`src/rtl/unidade_controle_mc_pkg.sv`:
```
// uc_pkg: shared types and encodings for the multicycle control unit.
//   state_t    - 5-bit FSM state codes (also exported on state_o for debug)
//   alu_fct_t  - ALU operation codes driven on alu_fct
//   OP_*/F3_*  - instruction field encodings recognised by DECODE
//   PC_*, M2R_*, A_*, B_* - datapath mux select codes
//   CAUSE_*    - trap cause codes
package uc_pkg;

   typedef enum logic [4:0] {
      S_RESET   = 5'd0,
      S_FETCH   = 5'd1,
      S_DECODE  = 5'd2,
      S_MEMADDR = 5'd3,
      S_MEMRD   = 5'd4,
      S_MEMWB   = 5'd5,
      S_MEMWR   = 5'd6,
      S_EXE_R   = 5'd7,
      S_EXE_I   = 5'd8,
      S_WB_ALU  = 5'd9,
      S_BRANCH  = 5'd10,
      S_LUI     = 5'd11,
      S_JAL     = 5'd12,
      S_TRAP    = 5'd13
   } state_t;

   typedef enum logic [2:0] {
      FCT_PASS = 3'd0,
      FCT_ADD  = 3'd1,
      FCT_SUB  = 3'd2,
      FCT_AND  = 3'd3,
      FCT_OR   = 3'd4,
      FCT_SLT  = 3'd6
   } alu_fct_t;

   localparam logic [6:0] OP_R   = 7'b0110011;
   localparam logic [6:0] OP_I   = 7'b0010011;
   localparam logic [6:0] OP_LD  = 7'b0000011;
   localparam logic [6:0] OP_SD  = 7'b0100011;
   localparam logic [6:0] OP_BR  = 7'b1100011;
   localparam logic [6:0] OP_LUI = 7'b0110111;
   localparam logic [6:0] OP_JAL = 7'b1101111;

   localparam logic [2:0] F3_DW  = 3'b011;
   localparam logic [2:0] F3_BEQ = 3'b000;
   localparam logic [2:0] F3_BNE = 3'b001;
   localparam logic [2:0] F3_BLT = 3'b100;
   localparam logic [2:0] F3_BGE = 3'b101;

   localparam logic [1:0] PC_ALU  = 2'd0;
   localparam logic [1:0] PC_AOUT = 2'd1;
   localparam logic [1:0] PC_TRAP = 2'd2;

   localparam logic [1:0] M2R_AOUT = 2'd0;
   localparam logic [1:0] M2R_MDR  = 2'd1;
   localparam logic [1:0] M2R_IMM  = 2'd2;
   localparam logic [1:0] M2R_PC   = 2'd3;

   localparam logic [1:0] A_PC  = 2'd0;
   localparam logic [1:0] A_REG = 2'd1;

   localparam logic [1:0] B_REG  = 2'd0;
   localparam logic [1:0] B_4    = 2'd1;
   localparam logic [1:0] B_IMM  = 2'd2;
   localparam logic [1:0] B_IMM1 = 2'd3;

   localparam logic [1:0] CAUSE_NONE = 2'd0;
   localparam logic [1:0] CAUSE_ILL  = 2'd1;
   localparam logic [1:0] CAUSE_TMO  = 2'd2;

   // R-type operation; FCT_PASS doubles as "not a supported encoding".
   function automatic alu_fct_t r_fct(input logic [2:0] f3, input logic [6:0] f7);
      case ({f7, f3})
         10'b0000000_000: r_fct = FCT_ADD;
         10'b0100000_000: r_fct = FCT_SUB;
         10'b0000000_111: r_fct = FCT_AND;
         10'b0000000_110: r_fct = FCT_OR;
         10'b0000000_010: r_fct = FCT_SLT;
         default:         r_fct = FCT_PASS;
      endcase
   endfunction

   // I-type operation (addi/slti only); FCT_PASS means unsupported.
   function automatic alu_fct_t i_fct(input logic [2:0] f3);
      case (f3)
         3'b000:  i_fct = FCT_ADD;
         3'b010:  i_fct = FCT_SLT;
         default: i_fct = FCT_PASS;
      endcase
   endfunction

   function automatic logic br_legal(input logic [2:0] f3);
      br_legal = (f3 == F3_BEQ) || (f3 == F3_BNE) || (f3 == F3_BLT) || (f3 == F3_BGE);
   endfunction

endpackage

```
`src/rtl/unidade_controle_mc_if.sv`:
```
// uc_mem_if: memory request/ready handshake between control unit and memory.
//   mem_req   - access requested this cycle (master -> slave)
//   mem_we    - access is a write           (master -> slave)
//   mem_ready - access completed this cycle (slave -> master)
interface uc_mem_if;
   logic mem_req;
   logic mem_we;
   logic mem_ready;

   modport master (output mem_req, output mem_we, input mem_ready);
   modport slave  (input mem_req, input mem_we, output mem_ready);
endinterface

```
`src/rtl/unidade_controle_mc_wait_timer.sv`:
```
// uc_wait_timer: counts consecutive cycles a memory access is left waiting.
//   clk, reset  - clock / async active-low reset
//   wait_i      - FSM is in a state that waits on mem_ready
//   ready_i     - mem_ready this cycle
//   expired_o   - this waiting cycle is the MEM_TIMEOUT-th without ready
// The counter is zero whenever the FSM is outside a wait state or the access
// completes, so every entry into a wait state starts from zero.
module uc_wait_timer #(
   parameter int unsigned MEM_TIMEOUT = 16
) (
   input  logic clk,
   input  logic reset,
   input  logic wait_i,
   input  logic ready_i,
   output logic expired_o
);

   logic [7:0] cnt_q, cnt_d;

   always_comb begin
      cnt_d = cnt_q;
      if (!wait_i || ready_i)  cnt_d = 8'd0;
      else if (cnt_q != 8'hFF) cnt_d = cnt_q + 8'd1;
   end

   always_ff @(posedge clk or negedge reset) begin
      if (!reset) cnt_q <= 8'd0;
      else        cnt_q <= cnt_d;
   end

   // Fires on the cycle the count would reach MEM_TIMEOUT; ready in that
   // same cycle suppresses it so the access completes instead.
   assign expired_o = (MEM_TIMEOUT != 0) && wait_i && !ready_i &&
                      (({1'b0, cnt_q} + 9'd1) >= 9'(MEM_TIMEOUT));

endmodule

```
`src/rtl/unidade_controle_mc.sv`:
```
// unidade_controle_mc: multicycle control FSM for the RV64 datapath.
//   clk, reset                 - clock / async active-low reset
//   opcode, func3, func7       - IR decode fields
//   alu_zero, alu_lt           - ALU flags used for branch resolution
//   mem (uc_mem_if.master)     - mem_req / mem_we out, mem_ready in
//   state_o                    - current state (debug)
//   ir_load..load_epc          - datapath register enables
//   pc_src, mem_to_reg, alu_src_a, alu_src_b, alu_fct - mux selects / ALU op
//   trap, trap_cause           - trap entry pulse / latched cause
module unidade_controle_mc
   import uc_pkg::*;
#(
   parameter int unsigned MEM_TIMEOUT = 16,
   parameter int unsigned ALU_FCT_W   = 3,
   parameter int unsigned ENABLE_JAL  = 1
) (
   input  logic                 clk,
   input  logic                 reset,
   input  logic [6:0]           opcode,
   input  logic [2:0]           func3,
   input  logic [6:0]           func7,
   input  logic                 alu_zero,
   input  logic                 alu_lt,
   uc_mem_if.master             mem,
   output logic [4:0]           state_o,
   output logic                 ir_load,
   output logic                 pc_write,
   output logic                 reg_write,
   output logic                 load_a,
   output logic                 load_b,
   output logic                 load_aout,
   output logic                 load_mdr,
   output logic                 load_epc,
   output logic [1:0]           pc_src,
   output logic [1:0]           mem_to_reg,
   output logic [1:0]           alu_src_a,
   output logic [1:0]           alu_src_b,
   output logic [ALU_FCT_W-1:0] alu_fct,
   output logic                 trap,
   output logic [1:0]           trap_cause
);

   state_t     state_q, state_d;
   logic [1:0] trap_cause_q, cause_d;
   logic       in_wait, tmo_expired;
   alu_fct_t   fct_c;

   assign in_wait = (state_q == S_FETCH) || (state_q == S_MEMRD) || (state_q == S_MEMWR);

   uc_wait_timer #(.MEM_TIMEOUT(MEM_TIMEOUT)) u_timer (
      .clk       (clk),
      .reset     (reset),
      .wait_i    (in_wait),
      .ready_i   (mem.mem_ready),
      .expired_o (tmo_expired)
   );

   // State register; trap_cause is latched on entry so it is already valid
   // during the TRAP cycle.
   always_ff @(posedge clk or negedge reset) begin
      if (!reset) begin
         state_q      <= S_RESET;
         trap_cause_q <= CAUSE_NONE;
      end else begin
         state_q      <= state_d;
         trap_cause_q <= cause_d;
      end
   end

   always_comb begin
      state_d = state_q;
      cause_d = trap_cause_q;
      case (state_q)
         S_RESET: state_d = S_FETCH;
         S_FETCH, S_MEMRD, S_MEMWR: begin
            if (mem.mem_ready) begin
               state_d = (state_q == S_FETCH) ? S_DECODE :
                         (state_q == S_MEMRD) ? S_MEMWB  : S_FETCH;
            end else if (tmo_expired) begin
               state_d = S_TRAP;
               cause_d = CAUSE_TMO;
            end
         end
         S_DECODE: begin
            case (opcode)
               OP_R:         state_d = (r_fct(func3, func7) != FCT_PASS) ? S_EXE_R : S_TRAP;
               OP_I:         state_d = (i_fct(func3) != FCT_PASS) ? S_EXE_I : S_TRAP;
               OP_LD, OP_SD: state_d = (func3 == F3_DW) ? S_MEMADDR : S_TRAP;
               OP_BR:        state_d = br_legal(func3) ? S_BRANCH : S_TRAP;
               OP_LUI:       state_d = S_LUI;
               OP_JAL:       state_d = (ENABLE_JAL != 0) ? S_JAL : S_TRAP;
               default:      state_d = S_TRAP;
            endcase
            if (state_d == S_TRAP) cause_d = CAUSE_ILL;
         end
         S_MEMADDR:        state_d = (opcode == OP_SD) ? S_MEMWR : S_MEMRD;
         S_EXE_R, S_EXE_I: state_d = S_WB_ALU;
         default:          state_d = S_FETCH;  // single-cycle states and unused codes
      endcase
   end

   always_comb begin
      mem.mem_req = 1'b0;
      mem.mem_we  = 1'b0;
      ir_load     = 1'b0;
      pc_write    = 1'b0;
      reg_write   = 1'b0;
      load_a      = 1'b0;
      load_b      = 1'b0;
      load_aout   = 1'b0;
      load_mdr    = 1'b0;
      load_epc    = 1'b0;
      pc_src      = PC_ALU;
      mem_to_reg  = M2R_AOUT;
      alu_src_a   = A_PC;
      alu_src_b   = B_REG;
      fct_c       = FCT_PASS;
      trap        = 1'b0;
      case (state_q)
         S_FETCH: begin
            mem.mem_req = 1'b1;
            alu_src_b   = B_4;
            fct_c       = FCT_ADD;
            ir_load     = mem.mem_ready;
            pc_write    = mem.mem_ready;
         end
         S_DECODE: begin
            // Speculative branch target PC + (imm<<1) parked in AluOut.
            load_a    = 1'b1;
            load_b    = 1'b1;
            load_aout = 1'b1;
            alu_src_b = B_IMM1;
            fct_c     = FCT_ADD;
         end
         S_MEMADDR: begin
            alu_src_a = A_REG;
            alu_src_b = B_IMM;
            fct_c     = FCT_ADD;
            load_aout = 1'b1;
         end
         S_MEMRD: begin
            mem.mem_req = 1'b1;
            load_mdr    = mem.mem_ready;
         end
         S_MEMWB: begin
            reg_write  = 1'b1;
            mem_to_reg = M2R_MDR;
         end
         S_MEMWR: begin
            mem.mem_req = 1'b1;
            mem.mem_we  = 1'b1;
         end
         S_EXE_R: begin
            alu_src_a = A_REG;
            fct_c     = r_fct(func3, func7);
            load_aout = 1'b1;
         end
         S_EXE_I: begin
            alu_src_a = A_REG;
            alu_src_b = B_IMM;
            fct_c     = i_fct(func3);
            load_aout = 1'b1;
         end
         S_WB_ALU: reg_write = 1'b1;
         S_BRANCH: begin
            alu_src_a = A_REG;
            fct_c     = FCT_SUB;
            pc_src    = PC_AOUT;
            case (func3)
               F3_BEQ:  pc_write = alu_zero;
               F3_BNE:  pc_write = !alu_zero;
               F3_BLT:  pc_write = alu_lt;
               F3_BGE:  pc_write = !alu_lt;
               default: pc_write = 1'b0;
            endcase
         end
         S_LUI: begin
            reg_write  = 1'b1;
            mem_to_reg = M2R_IMM;
         end
         S_JAL: begin
            reg_write  = 1'b1;
            mem_to_reg = M2R_PC;
            pc_write   = 1'b1;
            pc_src     = PC_AOUT;
         end
         S_TRAP: begin
            trap     = 1'b1;
            load_epc = 1'b1;
            pc_write = 1'b1;
            pc_src   = PC_TRAP;
         end
         default: ;
      endcase
   end

   assign state_o    = state_q;
   assign alu_fct    = ALU_FCT_W'(fct_c);
   assign trap_cause = trap_cause_q;

endmodule

```
`src/flat_wrapper.sv`:
```
// flat-port wrapper written by rule: the top's interface ports become plain ports
module unidade_controle_mc_flat import uc_pkg::*;
#(
   parameter int unsigned MEM_TIMEOUT = 16,
   parameter int unsigned ALU_FCT_W   = 3,
   parameter int unsigned ENABLE_JAL  = 1
)
  (clk, reset, opcode, func3, func7, alu_zero, alu_lt, state_o, ir_load, pc_write, reg_write, load_a, load_b, load_aout, load_mdr, load_epc, pc_src, mem_to_reg, alu_src_a, alu_src_b, alu_fct, trap, trap_cause, mem_mem_req, mem_mem_we, mem_mem_ready);
  uc_mem_if mem_i ();
  input  logic clk;
  input  logic reset;
  input  logic [6:0] opcode;
  input  logic [2:0] func3;
  input  logic [6:0] func7;
  input  logic alu_zero;
  input  logic alu_lt;
  output logic [4:0] state_o;
  output logic ir_load;
  output logic pc_write;
  output logic reg_write;
  output logic load_a;
  output logic load_b;
  output logic load_aout;
  output logic load_mdr;
  output logic load_epc;
  output logic [1:0] pc_src;
  output logic [1:0] mem_to_reg;
  output logic [1:0] alu_src_a;
  output logic [1:0] alu_src_b;
  output logic [ALU_FCT_W-1:0] alu_fct;
  output logic trap;
  output logic [1:0] trap_cause;
  output wire logic [$bits(mem_i.mem_req)-1:0] mem_mem_req;
  output wire logic [$bits(mem_i.mem_we)-1:0] mem_mem_we;
  input wire logic [$bits(mem_i.mem_ready)-1:0] mem_mem_ready;
  assign mem_mem_req = mem_i.mem_req;
  assign mem_mem_we = mem_i.mem_we;
  assign mem_i.mem_ready = mem_mem_ready;
  unidade_controle_mc #(.MEM_TIMEOUT(MEM_TIMEOUT), .ALU_FCT_W(ALU_FCT_W), .ENABLE_JAL(ENABLE_JAL)) u_core (.clk(clk), .reset(reset), .opcode(opcode), .func3(func3), .func7(func7), .alu_zero(alu_zero), .alu_lt(alu_lt), .mem(mem_i), .state_o(state_o), .ir_load(ir_load), .pc_write(pc_write), .reg_write(reg_write), .load_a(load_a), .load_b(load_b), .load_aout(load_aout), .load_mdr(load_mdr), .load_epc(load_epc), .pc_src(pc_src), .mem_to_reg(mem_to_reg), .alu_src_a(alu_src_a), .alu_src_b(alu_src_b), .alu_fct(alu_fct), .trap(trap), .trap_cause(trap_cause));
endmodule
```
`config.mk`:
```
export PLATFORM = asap7
export DESIGN_NAME = unidade_controle_mc_flat
export DESIGN_NICKNAME = d
export VERILOG_FILES = /design/src/rtl/unidade_controle_mc_pkg.sv /design/src/rtl/unidade_controle_mc_if.sv /design/src/rtl/unidade_controle_mc_wait_timer.sv /design/src/rtl/unidade_controle_mc.sv /design/src/flat_wrapper.sv
export SDC_FILE = /design/constraint.sdc
export NUM_CORES = 1
export LEC_CHECK = 0
export ABC_AREA = 1
export ABC_CLOCK_PERIOD_IN_PS = 270
export BUFFER_PORTS_ARGS = -buffer_cell BUFx2_ASAP7_75t_R
export CORE_ASPECT_RATIO = 1.1
export CORE_MARGIN = 0.75
export CORE_UTILIZATION = 30
export CORNER = TC
export CTS_CLUSTER_DIAMETER = 30
export CTS_CLUSTER_SIZE = 10
export DETAILED_ROUTE_END_ITERATION = 8
export PLACE_DENSITY = 0.6
export SYNTH_ARGS = -nofsm -noshare
export SYNTH_HDL_FRONTEND = slang
export SYNTH_SLANG_ARGS = --single-unit
```
`constraint.sdc`:
```
# times in ps, capacitances in fF
create_clock -name clk -period 270 [get_ports clk]
set_input_delay 13.5 -clock clk [delete_from_list [all_inputs] [get_ports clk]]
set_output_delay 13.5 -clock clk [all_outputs]
set_load 2 [all_outputs]
```
# After elaboration in Yosys (flattened, before gate mapping)
# Cells that the tools add are included.
[totals]
inputBits = 22
wordCells = 109
regBits = 15
output_inout_bits = 29
[op_classes]
n_lt_le_gt_ge = 1
mux = 39
n_addsub = 2
eq_ne = 35
reduce_logical = 29
[ops]
columns = ["op", "count"]
rows = [
  ["5-bit by 4-bit equality test with 1-bit output, second input constant", 7],
  ["5-bit one-hot mux with 6 select lines", 1],
  ["7-bit by 6-bit equality test with 1-bit output, second input constant", 3],
  ["3-bit two-way mux", 7],
  ["10-bit by 3-bit equality test with 1-bit output, second input constant", 2],
  ["5-bit by 3-bit equality test with 1-bit output, second input constant", 4],
  ["5-bit two-way mux", 4],
  ["5-bit one-hot mux with 4 select lines", 1],
  ["8-bit two-way mux", 2],
  ["3-bit one-hot mux with 5 select lines", 1],
  ["7-bit equality test, second input constant", 2],
  ["2-bit one-hot mux with 3 select lines", 2],
  ["3-bit one-hot mux with 4 select lines", 1],
  ["4-bit OR reduction", 3],
  ["10-bit by 2-bit equality test with 1-bit output, second input constant", 1],
  ["10-bit by 9-bit equality test with 1-bit output, second input constant", 1],
  ["5-bit by 2-bit equality test with 1-bit output, second input constant", 2],
  ["10-bit zero test", 1],
  ["2-bit OR reduction", 5],
  ["8-bit by 1-bit adder with 9-bit output, second input constant", 1],
  ["9-bit by 5-bit >= comparator with 1-bit output, second input constant", 1],
  ["1-bit two-way mux", 9],
  ["8-bit by 1-bit adder with 8-bit output, second input constant", 1],
  ["2-bit two-way mux", 4],
  ["23 further kinds", 40],
]

# Depth between registers and ports, before layout
# Gate-level depths: netlist (run 1).
[logic_depth]
depth_word = 11
depth_mapped = 10
ltp_nobuf = 10

# Modules after synthesis
# A second synthesis (run 1) with hierarchy kept.
[unflattened]
cells_unflattened = 235
hier_area_um2 = 26.361
[modules_own_cells]
columns = ["module", "cells_per_inst", "seq_area_each_um2", "area_per_inst_um2", "instances"]
rows = [
  ["unidade_controle_mc", 188, 2.274, 18.925, 1],
  ["uc_wait_timer", 47, 3.033, 7.436, 1],
]

# Worst setup path before layout (run 1)
# No wires, ideal clock.
[synth_path]
path_kind = "reg2reg"
from = "register u_core.state_q[1] (netlist: u_core.state_o[1])"
to = "register u_core.trap_cause_q[0] (netlist: u_core.trap_cause[0])"
setup_ps = 28.4
path_buffers = 0
stages_incl_launch_ff = 10
t_required_ps = 241.6
arrival_ps = 257.7
period_less_slack_ps = 286.2
path_slack_ps = -16.2
path_cell_list = "DFFASRHQNx1 INVx5 NOR2x2 AND2x4 AO21x2 INVx3 NOR2x2 INVx5 NOR2x2 OAI22x1"
[synth_via]
elab_chain_cells = 7
elab_cells_between_ends = 15
classes_between = "eq/ne (7); mux (1); reduce/logical (7)"
[synth_rtl]
columns = ["element", "line", "text"]
rows = [
  ["start: declaration", "unidade_controle_mc.sv:43", "state_t state_q, state_d;"],
  ["start signal: assignment", "unidade_controle_mc.sv:65", "state_q <= state_d;"],
  ["5-bit by 1-bit equality test with 1-bit output / 5-bit by 3-bit equality test with 1-bit output (equally long branches)", "unidade_controle_mc.sv:48, unidade_controle_mc.sv:73", ""],
  ["1-bit logical OR (2 in a row)", "unidade_controle_mc.sv:48", "assign in_wait = (state_q == S_FETCH) || (state_q == S_MEMRD) || (state_q == S_MEMWR);"],
  ["1-bit logical AND (2 in a row)", "unidade_controle_mc_wait_timer.sv:33", "assign expired_o = (MEM_TIMEOUT != 0) && wait_i && !ready_i &&"],
  ["2-bit by 1-bit != test with 1-bit output (no source line)", "-", ""],
  ["4-bit AND reduction (no source line)", "-", ""],
  ["end signal: assignment", "unidade_controle_mc.sv:66", "trap_cause_q <= cause_d;"],
  ["end: declaration", "unidade_controle_mc.sv:44", "logic [1:0] trap_cause_q, cause_d;"],
]
# Several ways; a longest one is shown, not always the timed one.
# A chain may end at the register's enable or synchronous reset.

# Worst setup path in the final report (run 1)
[layout_path]
from = "register u_core.state_q[1] (netlist: u_core.state_o[1])"
to = "output alu_fct[1]"
[layout_via]
elab_chain_cells = 3
elab_cells_between_ends = 8
classes_between = "eq/ne (6); mux (1); reduce/logical (1)"
[layout_rtl]
columns = ["element", "line", "text"]
rows = [
  ["5-bit by 2-bit equality test with 1-bit output / 5-bit by 1-bit equality test with 1-bit output (equally long branches)", "unidade_controle_mc.sv:119", "case (state_q)"],
  ["3-bit OR reduction (no source line)", "-", ""],
  ["3-bit one-hot mux with 4 select lines (*)", "unidade_controle_mc.sv:119", ""],
  ["end: declaration", "flat_wrapper.sv:30", "output logic [ALU_FCT_W-1:0] alu_fct;"],
]
# Every way passes the cells marked *; elsewhere a longest branch is shown, timed or not.

==> metrics.cfg, run 1 <==
[outcome]
status = finished with violations
violations = setup timing

[power]
power_frac_seq_pct = 15.1
clock_power_share_pct = 8.4
p_sw_share_pct = 44.5
ir_drop_uv = 3280
p_leak_nw = 29.7
p_per_area_mw_per_mm2 = 15600
power_frac_comb_pct = 76.5
internal_power_uw = 289
switchingPower_uw = 232

[grt]
overflow = 0
grtUsageTotal_pct = 5.75
grt_pass1_vias = 1921
grt_first_pass_wirelength_um = 812
grt_max_degree = 15

[timing]
fin_crit_ps = 290
max_freq_mhz = 3450
worst_pin_slew_ps = 61.0
relSlewSlack_pct = 80.9
setup_violations = 5
hold_violations = 0
timing.final.crit_share_pct = 107
rsz0062_at_grt = true
skew_ps = 2.99
layout_setup_ws_ps = -19.7
slew_viol_final = 0

[worst_setup_path]
path_cells = NAND2x1 > INVx1 > NAND2x1 > INVx1 > AND3x1 > AO21x1 > OR3x1 > BUFx3
cp.required_ps = 257
regToRegStartpoint = u_core.state_o[1]$_DFFE_PN0P_
crit_fanout = 3
slowest_delay_ps = 72
r2r-end = u_core.state_o[0]$_DFFE_PN0P_
reg2reg_depth = 10
cp-start-kind = flop
endpoint = alu_fct[1]
arrival_ps = 276
critPathSlowestCell = DFFASRHQNx1
critical-path-top-delay-family = simple AND/OR/NAND/NOR gates
crit_cells = 8
path_buf_inv = 3
worst-r2r-setup-slack_ps = 0.7
crit_start = u_core.state_o[1]$_DFFE_PN0P_
cp-end-kind = primary output
critical_path_class = reg -> out

[yosys]
seq_area_frac_synth_pct = 22.5
yosysTopAreaCell = DFFASRHQNx1
yosysUniqueCellTypes = 35
ys_ff_latch = 14
ys_warn_count = 1
synth_top_area_share_pct = 22.5
synth_area_leaders = DFFASRHQNx1 (22%), NOR2x1 (12%), NAND2x1 (11%)
syn_inst = 209
syn_area_per_cell_um2 = 0.113
ys.flop_type = DFFASRHQNx1
async_flop_share_pct = 100
netlist_area_um2 = 23.6

[place]
gp_congestion = 0.573
port_buffers = 48
place_ws_ps = 4.91
dp_hpwl_um = 404
dp_cells = 343

[cts]
insertion_delay_ps = 42
clock-sinks = 14
htree_num_levels = 1
root_buffer = BUFx2
path_clk_slew_ps = 26
cts_tree = done
cts_made_buffers = 3
cts.path.max_buffers = 2

[routing]
wl_per_cell_um = 1.31
final_antenna_net_count = 0
first_pass_iters = 2
drc = 0
viasPerCell = 5.39
drt_iter0_markers = 6
routed_wl_um = 479
vias = 1974

[layout]
register_area_um2 = 5.31
final_layout_size_suffix_gt1_share_pct = 40.9
fillerInstances = 430
utilization_pct = 43.1
syn_to_final_growth_pct = 41.2
multi_input_area_um2 = 16.2
stdcell_count = 366
num_antenna_cells = 0
final_nets = 321

[floorplan]
die_width_um = 9.96
start_util_pct = 30.5
core_area_um2 = 77.3
die_area_um2 = 108
die_h_um = 10.8
rows = 34
ios = 51

[hold_path]
min_path_type = in -> async

[run]
drv_cap = 0

-- layout by cell type, fill, tap and decap left out, drive strengths merged --
| cell type | count |
|---|---|
| DFFASRHQN | 14 |
| OA21 | 2 |
| AND4 | 1 |
| OAI21 | 13 |
| NAND2 | 31 |
| OAI22 | 1 |
| NAND3 | 6 |
| BUF | 86 |
| XNOR2 | 3 |
| AOI22 | 1 |
| TIEHI | 14 |
| TIELO | 2 |
| OR3 | 5 |
| AO221 | 2 |
| AOI21 | 4 |
| NOR3 | 6 |
| AO21 | 12 |
| OR4 | 1 |
| AND2 | 9 |
| XOR2 | 3 |
| AND3 | 11 |
| AOI211 | 1 |
| INV | 32 |
| AO32 | 1 |
| OR2 | 1 |
| NOR2 | 36 |
-- worst register-to-register path, stage by stage, from the launching register on --
cell         delay, ps
DFFASRHQNx1         72
BUFx3               30
INVx5               10
NOR2x2              10
AND2x4              20
AO21x2              29
INVx3               10
NOR2x2              22
NAND2x2             24
INVx3               13
AOI22x1             15
-- power groups by stage --
stage          Sequential (mW)  Combinational, mW  Clock [mW]
2_1_floorplan           0.0836              0.210           0
3_3_place_gp            0.0836              0.324           0
3_5_place_dp            0.0838              0.325           0
4_1_cts                 0.0788              0.367      0.0440
5_1_grt                 0.0803              0.415      0.0454
6_report                0.0788              0.398      0.0437
-- registers in the layout, indices dropped and copies added (netlist names) --
register,count
u_core.state_o,4
u_core.trap_cause,2
u_core.u_timer.cnt_q,8
-- logic make-up after synthesis --
kind of cell | synth area share [%]
compound gates | 17.5
xor+xnor | 4.07
buf+inv | 10.4
other cells | 0.370
flops | 22.5
simple gates | 45.2
-- layout make-up --
cell class / instances / area share [%]
multi-input combinational: 150 / 48.7
timing repair buffer: 82 / 21.3
sequential: 14 / 15.9
tap: 68 / 5.94
inverter: 32 / 4.85
tie: 16 / 2.10
clock buffer: 4 / 1.18
-- what timing repair did --
action                                  in CTS  in global routing
setup buffers                               13                  5
endpoints found under the setup margin      10                 22
hold endpoints to repair                    14                  0
resized for setup                           11                 21
hold buffers                                 2                  0
pin swaps                                    5                  9
-- routing by layer --
layer	vias up	wire length, um	global-route usage (%)
M7	-	0	0
M6	0	0	0
M5	0	19	1.94
M4	29	29	0.911
M3	90	238	12.1
M2	1035	191	12.8
M1	820	-	-
-- how the worst min path moves through the flow --
stage / from / slack (ps) / endpoint
5_1_grt: reset / 4 / u_core.trap_cause[1]$_DFFE_PN0P_
2_1_floorplan: reset / -8 / u_core.state_o[0]$_DFFE_PN0P_
6_report: reset / 2 / u_core.trap_cause[1]$_DFFE_PN0P_
3_3_place_gp: reset / 22 / u_core.u_timer.cnt_q[2]$_DFFE_PN0P_
4_1_cts: reset / 2 / u_core.trap_cause[1]$_DFFE_PN0P_
3_5_place_dp: reset / 22 / u_core.u_timer.cnt_q[2]$_DFFE_PN0P_
-- stage by stage --
step | TNS [ps] | hold slack, ps | area [um2] | power (mW)
2_1_floorplan | -63.0 | -7.66 | 24.2 | 0.294
3_3_place_gp | 0 | 22.0 | 30.2 | 0.408
3_5_place_dp | 0 | 21.8 | 30.2 | 0.408
4_1_cts | -69.7 | 1.68 | 32.3 | 0.490
5_1_grt | -211 | 3.73 | 33.4 | 0.540
6_report | -62.8 | 1.88 | 33.4 | 0.521
-- Yosys cell counts, types with 3 or more instances --
library cell / instances
OAI21x1: 13
DFFASRHQNx1: 14
OR3x1: 5
NOR2x1: 33
NOR2x2: 3
INVx1: 26
NAND3x1: 5
AO21x1: 11
AOI21x1: 4
NAND2x1: 30
XOR2x2: 3
AND2x2: 8
NOR3x1: 6
BUFx2: 10
XNOR2x2: 3
AND3x1: 11
Note: power is estimated with default switching activity, not from simulation.
==> inputs of run 2 (changes only) <==
--- a/config.mk
+++ b/config.mk
@@ -16,6 +16,7 @@
 export CTS_CLUSTER_SIZE = 10
 export DETAILED_ROUTE_END_ITERATION = 8
 export PLACE_DENSITY = 0.6
+export SETUP_SLACK_MARGIN = 50.0
 export SYNTH_ARGS = -nofsm -noshare
 export SYNTH_HDL_FRONTEND = slang
 export SYNTH_SLANG_ARGS = --single-unit
==> run 2 against run 1 <==
The flow still finishes with violations (setup timing). Wire length rose by 3.5%. Sequential cell count did not move. Core utilization rose by 2.8 points. Combinational power rose by 23%. Sequential power barely moved. Count of clock-buffer cells in the layout fell by 1. Non-clock buffer count rose by 10. Final cell count rose by 2.5%.
==> metrics.cfg, run 2 (same netlist as run 1, synthesis figures left out) <==
[cts]
path_clk_slew_ps = 25  ; -2 ps
cts_tree = done
clock-sinks = 14  ; unchanged
root_buffer = BUFx2
cts.path.max_buffers = 2  ; unchanged
htree_num_levels = 1  ; unchanged
cts_made_buffers = 3  ; unchanged
insertion_delay_ps = 41  ; about the same

[worst_setup_path]
arrival_ps = 271  ; -5 ps
crit_fanout = 4  ; +1
cp-end-kind = primary output
r2r-end = u_core.state_o[2]$_DFFE_PN0P_
critical_path_class = reg -> out
regToRegStartpoint = u_core.state_o[1]$_DFFE_PN0P_
reg2reg_depth = 10  ; unchanged
cp-start-kind = flop
cp.required_ps = 257  ; about the same
worst-r2r-setup-slack_ps = -5  ; -5 ps

[layout]
num_antenna_cells = 0  ; unchanged
stdcell_count = 375  ; +2.5%
final_cell_mix = BUFx3 (41), NOR2x1 (30), BUFx2 (30)
final_layout_size_suffix_gt1_share_pct = 45.0  ; +4.0 points
regMostFlops = u_core.u_timer.cnt_q
largest_reg_flops = 8  ; unchanged
final_nets = 331  ; +3.1%
final_common_cell = BUFx3
fillerInstances = 425  ; -1.2%
utilization_pct = 46.0  ; +2.8 points
syn_to_final_growth_pct = 50.6

[timing]
rsz0062_at_grt = true
fin_setup_tns_ps = -52.2  ; +10.6 ps
slew_viol_final = 0  ; unchanged
layout_setup_ws_ps = -14.8  ; +4.92 ps
fin_crit_ps = 285  ; -4.92 ps
skew_ps = 3.17  ; +0.184 ps
timing.final.crit_share_pct = 105  ; -1.8 points
whs_ps = 2.96  ; +1.08 ps
hold_violations = 0  ; unchanged
max_freq_mhz = 3510  ; +1.7%
worst_pin_slew_ps = 60.2  ; -0.831 ps
setup_violations = 11  ; +6
relSlewSlack_pct = 81.2  ; +0.26 points

[power]
clock_power_share_pct = 5.0  ; -3.4 points
internal_power_uw = 344  ; +19%
p_per_area_mw_per_mm2 = 16800  ; +7.7%
total_power_uw = 598  ; +15%
switchingPower_uw = 254  ; +9.6%
power_frac_seq_pct = 13.2  ; -1.9 points
power_frac_comb_pct = 81.8  ; +5.3 points
p_leak_nw = 34.1  ; +15%
p_sw_share_pct = 42.4  ; -2.0 points
ir_drop_uv = 3610  ; +10%

[place]
gp_congestion = 0.569  ; -0.72%
dp_hpwl_um = 397  ; -1.6%
port_buffers = 48  ; unchanged
dp_cells = 343  ; unchanged

[routing]
drc = 0  ; unchanged
dr_wl_m4_um = 31  ; +6.9%
final_antenna_net_count = 0  ; unchanged
vias = 2030  ; +2.8%
first_pass_iters = 2  ; unchanged
dr_wl_m3_um = 247  ; +3.8%
wl_per_cell_um = 1.32  ; +1.1%
top_layer_used = M5
drt_iter0_markers = 19  ; +13
viasPerCell = 5.41  ; +0.37%
routed_wl_um = 496  ; +3.5%
drt-m2-wl_um = 195  ; +2.1%

[run]
drv_cap = 0  ; unchanged

[grt]
grtUsageTotal_pct = 5.82  ; +0.075 points
grt_max_degree = 15  ; unchanged
grt_pass1_vias = 1970  ; +2.6%
grt_first_pass_wirelength_um = 830  ; +2.2%
overflow = 0  ; unchanged

[outcome]
status = finished with violations
violations = setup timing

[floorplan]
die_width_um = 9.96  ; unchanged
ios = 51  ; unchanged
die_h_um = 10.8  ; unchanged
start_util_pct = 30.5  ; unchanged
die_area_um2 = 108  ; unchanged
core_area_um2 = 77.3  ; unchanged
rows = 34  ; unchanged

[hold_path]
min_path_type = in -> async

-- run 2: worst max-delay path, cell delays in order (launching register included) --
cell and delay, ps:
DFFASRHQNx1 64, BUFx3 26, INVx3 10, NOR2x2 15
NAND2x2 18, INVx2 9, AND3x1 17, AO21x1 22
OR3x1 26, BUFx3 20
-- run 2: worst max path at each step --
| stage | from | end | cells past startpoint |
|---|---|---|---|
| 2_1_floorplan | u_core.state_o[1]$_DFFE_PN0P_ | u_core.trap_cause[0]$_DFFE_PN0P_ | 9 |
| 3_3_place_gp | u_core.state_o[1]$_DFFE_PN0P_ | u_core.state_o[0]$_DFFE_PN0P_ | 9 |
| 3_5_place_dp | u_core.state_o[1]$_DFFE_PN0P_ | u_core.state_o[0]$_DFFE_PN0P_ | 9 |
| 4_1_cts | u_core.state_o[0]$_DFFE_PN0P_ | alu_fct[1] | 8 |
| 5_1_grt | u_core.state_o[2]$_DFFE_PN0P_ | alu_fct[1] | 9 |
| 6_report | u_core.state_o[2]$_DFFE_PN0P_ | alu_fct[1] | 9 |
-- run 2: power groups by stage --
stage	sequential (mW)	clock, mW	combinational (mW)
global route	0.0802	0.0321	0.506
floorplan	0.0842	0	0.212
CTS	0.0790	0.0301	0.468
finish	0.0790	0.0298	0.489
detailed placement	0.0835	0	0.324
global placement	0.0833	0	0.324
-- run 2: area by class of cell --
class	count	area, um2	area share, %
well taps	68	1.98	5.58
inverters	32	1.71	4.80
flip-flops and latches	14	5.31	14.9
repair buffers	92	9.05	25.5
multi-input cells	150	16.6	46.7
tie cells	16	0.700	1.97
clock buffers	3	0.219	0.615
-- run 2: layer usage --
layer	global-route usage [%]	vias to the layer above
M3	12.2	94
M2	12.9	1065
M7	0	-
M5	1.74	0
M6	0	0
M4	1.21	32
M1	-	839
-- run 2: what timing repair did --
action                                  CTS  global route
resized for setup                        69             8
endpoints found under the setup margin   35            37
setup buffers                            24             3
pin swaps                                18            14
hold buffers                              2             0
hold endpoints to repair                 14             0
-- run 2: metrics by stage --
stage | worst slack (ps) | cell area (um2)
after floorplan | -15.9 | 24.3
after global placement | 9.16 | 30.3
after detailed placement | 3.90 | 30.3
after CTS | -15.3 | 35.0
after global routing | -22.9 | 35.6
final | -14.8 | 35.6
==> inputs of run 3 (changes only) <==
--- a/config.mk
+++ b/config.mk
@@ -15,7 +15,7 @@
 export CTS_CLUSTER_DIAMETER = 30
 export CTS_CLUSTER_SIZE = 10
 export DETAILED_ROUTE_END_ITERATION = 8
-export PLACE_DENSITY = 0.6
+export PLACE_DENSITY_LB_ADDON = 0.05
 export SETUP_SLACK_MARGIN = 50.0
 export SYNTH_ARGS = -nofsm -noshare
 export SYNTH_HDL_FRONTEND = slang
==> run 3 against run 2 <==
The flow still finishes with violations (setup timing). First-iteration DRC count shrank 37%. Sequential share of layout area is 0.31 points lower. Final cell count up 1.9%. Largest cell class unchanged.
==> metrics.cfg, run 3 (same netlist as run 1, synthesis figures left out) <==
[timing]
max_freq_mhz = 3480  ; -0.90%
relSlewSlack_pct = 80.1  ; -1.1 points
setup_violations = 14  ; +3
whs_ps = 1.22  ; -1.74 ps
slew_viol_final = 0  ; unchanged
skew_ps = 2.97  ; -0.199 ps
worst_pin_slew_ps = 63.6  ; +3.39 ps
fin_setup_tns_ps = -96.8  ; -44.6 ps
timing.final.crit_share_pct = 106  ; +0.96 points
hold_violations = 0  ; unchanged
layout_setup_ws_ps = -17.4  ; -2.60 ps
fin_crit_ps = 287  ; +2.60 ps
rsz0062_at_grt = true

[outcome]
status = finished with violations
violations = setup timing

[worst_setup_path]
path_buf_inv = 4  ; unchanged
slowest_delay_ps = 64  ; about the same
cp.required_ps = 257  ; about the same
critical-path-top-delay-family = simple AND/OR/NAND/NOR gates
cp-start-kind = flop
crit_start = u_core.state_o[1]$_DFFE_PN0P_
crit_fanout = 2  ; -2
arrival_ps = 274  ; +3 ps
cpMostUsedCell = BUFx3
regToRegStartpoint = u_core.state_o[2]$_DFFE_PN0P_
cp-end-kind = primary output
critPathSlowestCell = DFFASRHQNx1
critical_path_class = reg -> out
path_cells = BUFx3 > NAND2x2 > INVx2 > NAND2x1 > INVx1 > AND3x1 > AO21x1 > OR3x1 > BUFx3

[routing]
wl_per_cell_um = 1.35  ; +2.1%
first_pass_iters = 4  ; +2
drt_iter0_markers = 12  ; -7
routed_wl_um = 516  ; +4.0%
vias = 2001  ; -1.4%
drc = 0  ; unchanged
final_antenna_net_count = 0  ; unchanged
viasPerCell = 5.24  ; -3.2%

[layout]
final_layout_size_suffix_gt1_share_pct = 46.5  ; +1.5 points
final_common_cell = BUFx3
final_nets = 337  ; +1.8%
utilization_pct = 47.0  ; +0.98 points
fin_area_um2 = 36.3  ; +2.1%
fillerInstances = 449  ; +5.6%
largest_reg_flops = 8  ; unchanged
num_antenna_cells = 0  ; unchanged
syn_to_final_growth_pct = 53.8
final_cell_mix = BUFx3 (47), NOR2x1 (30), BUFx2 (30)
regMostFlops = u_core.u_timer.cnt_q

[cts]
cts.path.max_buffers = 2  ; unchanged
cts_tree = done
clock-sinks = 14  ; unchanged
htree_num_levels = 1  ; unchanged
root_buffer = BUFx2
path_clk_slew_ps = 27  ; +2 ps
cts_made_buffers = 3  ; unchanged
insertion_delay_ps = 42  ; about the same

[floorplan]
rows = 34  ; unchanged
core_area_um2 = 77.3  ; unchanged
start_util_pct = 30.5  ; unchanged
die_width_um = 9.96  ; unchanged
die_area_um2 = 108  ; unchanged
ios = 51  ; unchanged
die_h_um = 10.8  ; unchanged

[place]
dp_hpwl_um = 426  ; +7.3%
gp_congestion = 0.544  ; -4.3%
dpl_cell_area_um2 = 30.4  ; +0.58%
port_buffers = 48  ; unchanged

[power]
ir_drop_uv = 3380  ; -6.4%
p_per_area_mw_per_mm2 = 16900  ; +0.39%
p_leak_nw = 35.4  ; +3.9%
total_power_uw = 613  ; +2.5%

[hold_path]
min_path_type = in -> async

[grt]
grtUsageTotal_pct = 6.02  ; +0.20 points
grt_first_pass_wirelength_um = 827  ; -0.36%
grt_pass1_vias = 1939  ; -1.6%
grt_max_degree = 15  ; unchanged
overflow = 0  ; unchanged

[run]
drv_cap = 0  ; unchanged

## run 3: cell count changes in the layout (fill, tap and decap cells not counted)
cell,previous run,this run
BUFx3,41,47
BUFx4f,0,1
BUFx6f,24,23
BUFx8,0,1
INVx1,22,23
INVx3,3,2
NAND2x1,28,26
NAND2x2,3,5
## run 3: layout make-up
type                            instances  area, um2  area share [%]
Sequential cell                        14       5.31            14.6
Clock buffer                            4      0.394            1.08
Tie cell                               16      0.700            1.93
Tap cell                               68       1.98            5.46
Inverter                               32       1.68            4.62
Multi-Input combinational cell        150       16.7            46.0
Timing Repair Buffer                   98       9.55            26.3
## run 3: path summary, 6_finish.rpt
check	end	slack, ps	cells past startpoint
hold / removal	u_core.u_timer.cnt_q[1]$_DFFE_PN0P_	1	3
setup / recovery	alu_fct[1]	-17	9
min in group clk	u_core.trap_cause[0]$_DFFE_PN0P_	13	4
hold reg to reg	u_core.trap_cause[1]$_DFFE_PN0P_	55	1
setup reg to reg	u_core.state_o[0]$_DFFE_PN0P_	-7	9
max in group asynchronous	u_core.state_o[3]$_DFFE_PN0P_	249	3
## run 3: worst register-to-register path: stages, from the launching register on
cell and delay, ps:
DFFASRHQNx1 74, AND2x2 34, BUFx3 20, AND2x4 18
AO21x2 29, INVx3 10, NOR2x2 23, NAND2x2 24
INVx3 15, AOI22x1 16
## run 3: where the power goes
group | internal (mW) | switching, mW
combinational | 0.266 | 0.225
clock | 0.0238 | 0.0207
sequential | 0.0664 | 0.0122
total | 0.356 | 0.258
## run 3: timing repair
action | 4_1_cts | 5_1_grt
endpoints found under the hold margin | 14 | 0
cloned | 0 | 0
resized for setup | 51 | 25
hold buffers | 2 | 0
endpoints found under the setup margin | 35 | 36
pin swaps | 13 | 7
setup buffers | 16 | 15
## run 3: routing by layer
layer / GRT usage (%) / wire, um / vias to the layer above
M4: 1.25 / 22 / 32
M7: 0 / 0 / -
M2: 13.5 / 212 / 1030
M5: 1.49 / 18 / 0
M1: - / - / 852
M6: 0 / 0 / 0
M3: 12.8 / 262 / 87
## run 3: through the flow
step	setup slack (ps)	cells
2_1_floorplan	-15.9	223
3_3_place_gp	10.5	345
3_5_place_dp	8.06	345
4_1_cts	-19.1	367
5_1_grt	-27.1	382
6_report	-17.4	382
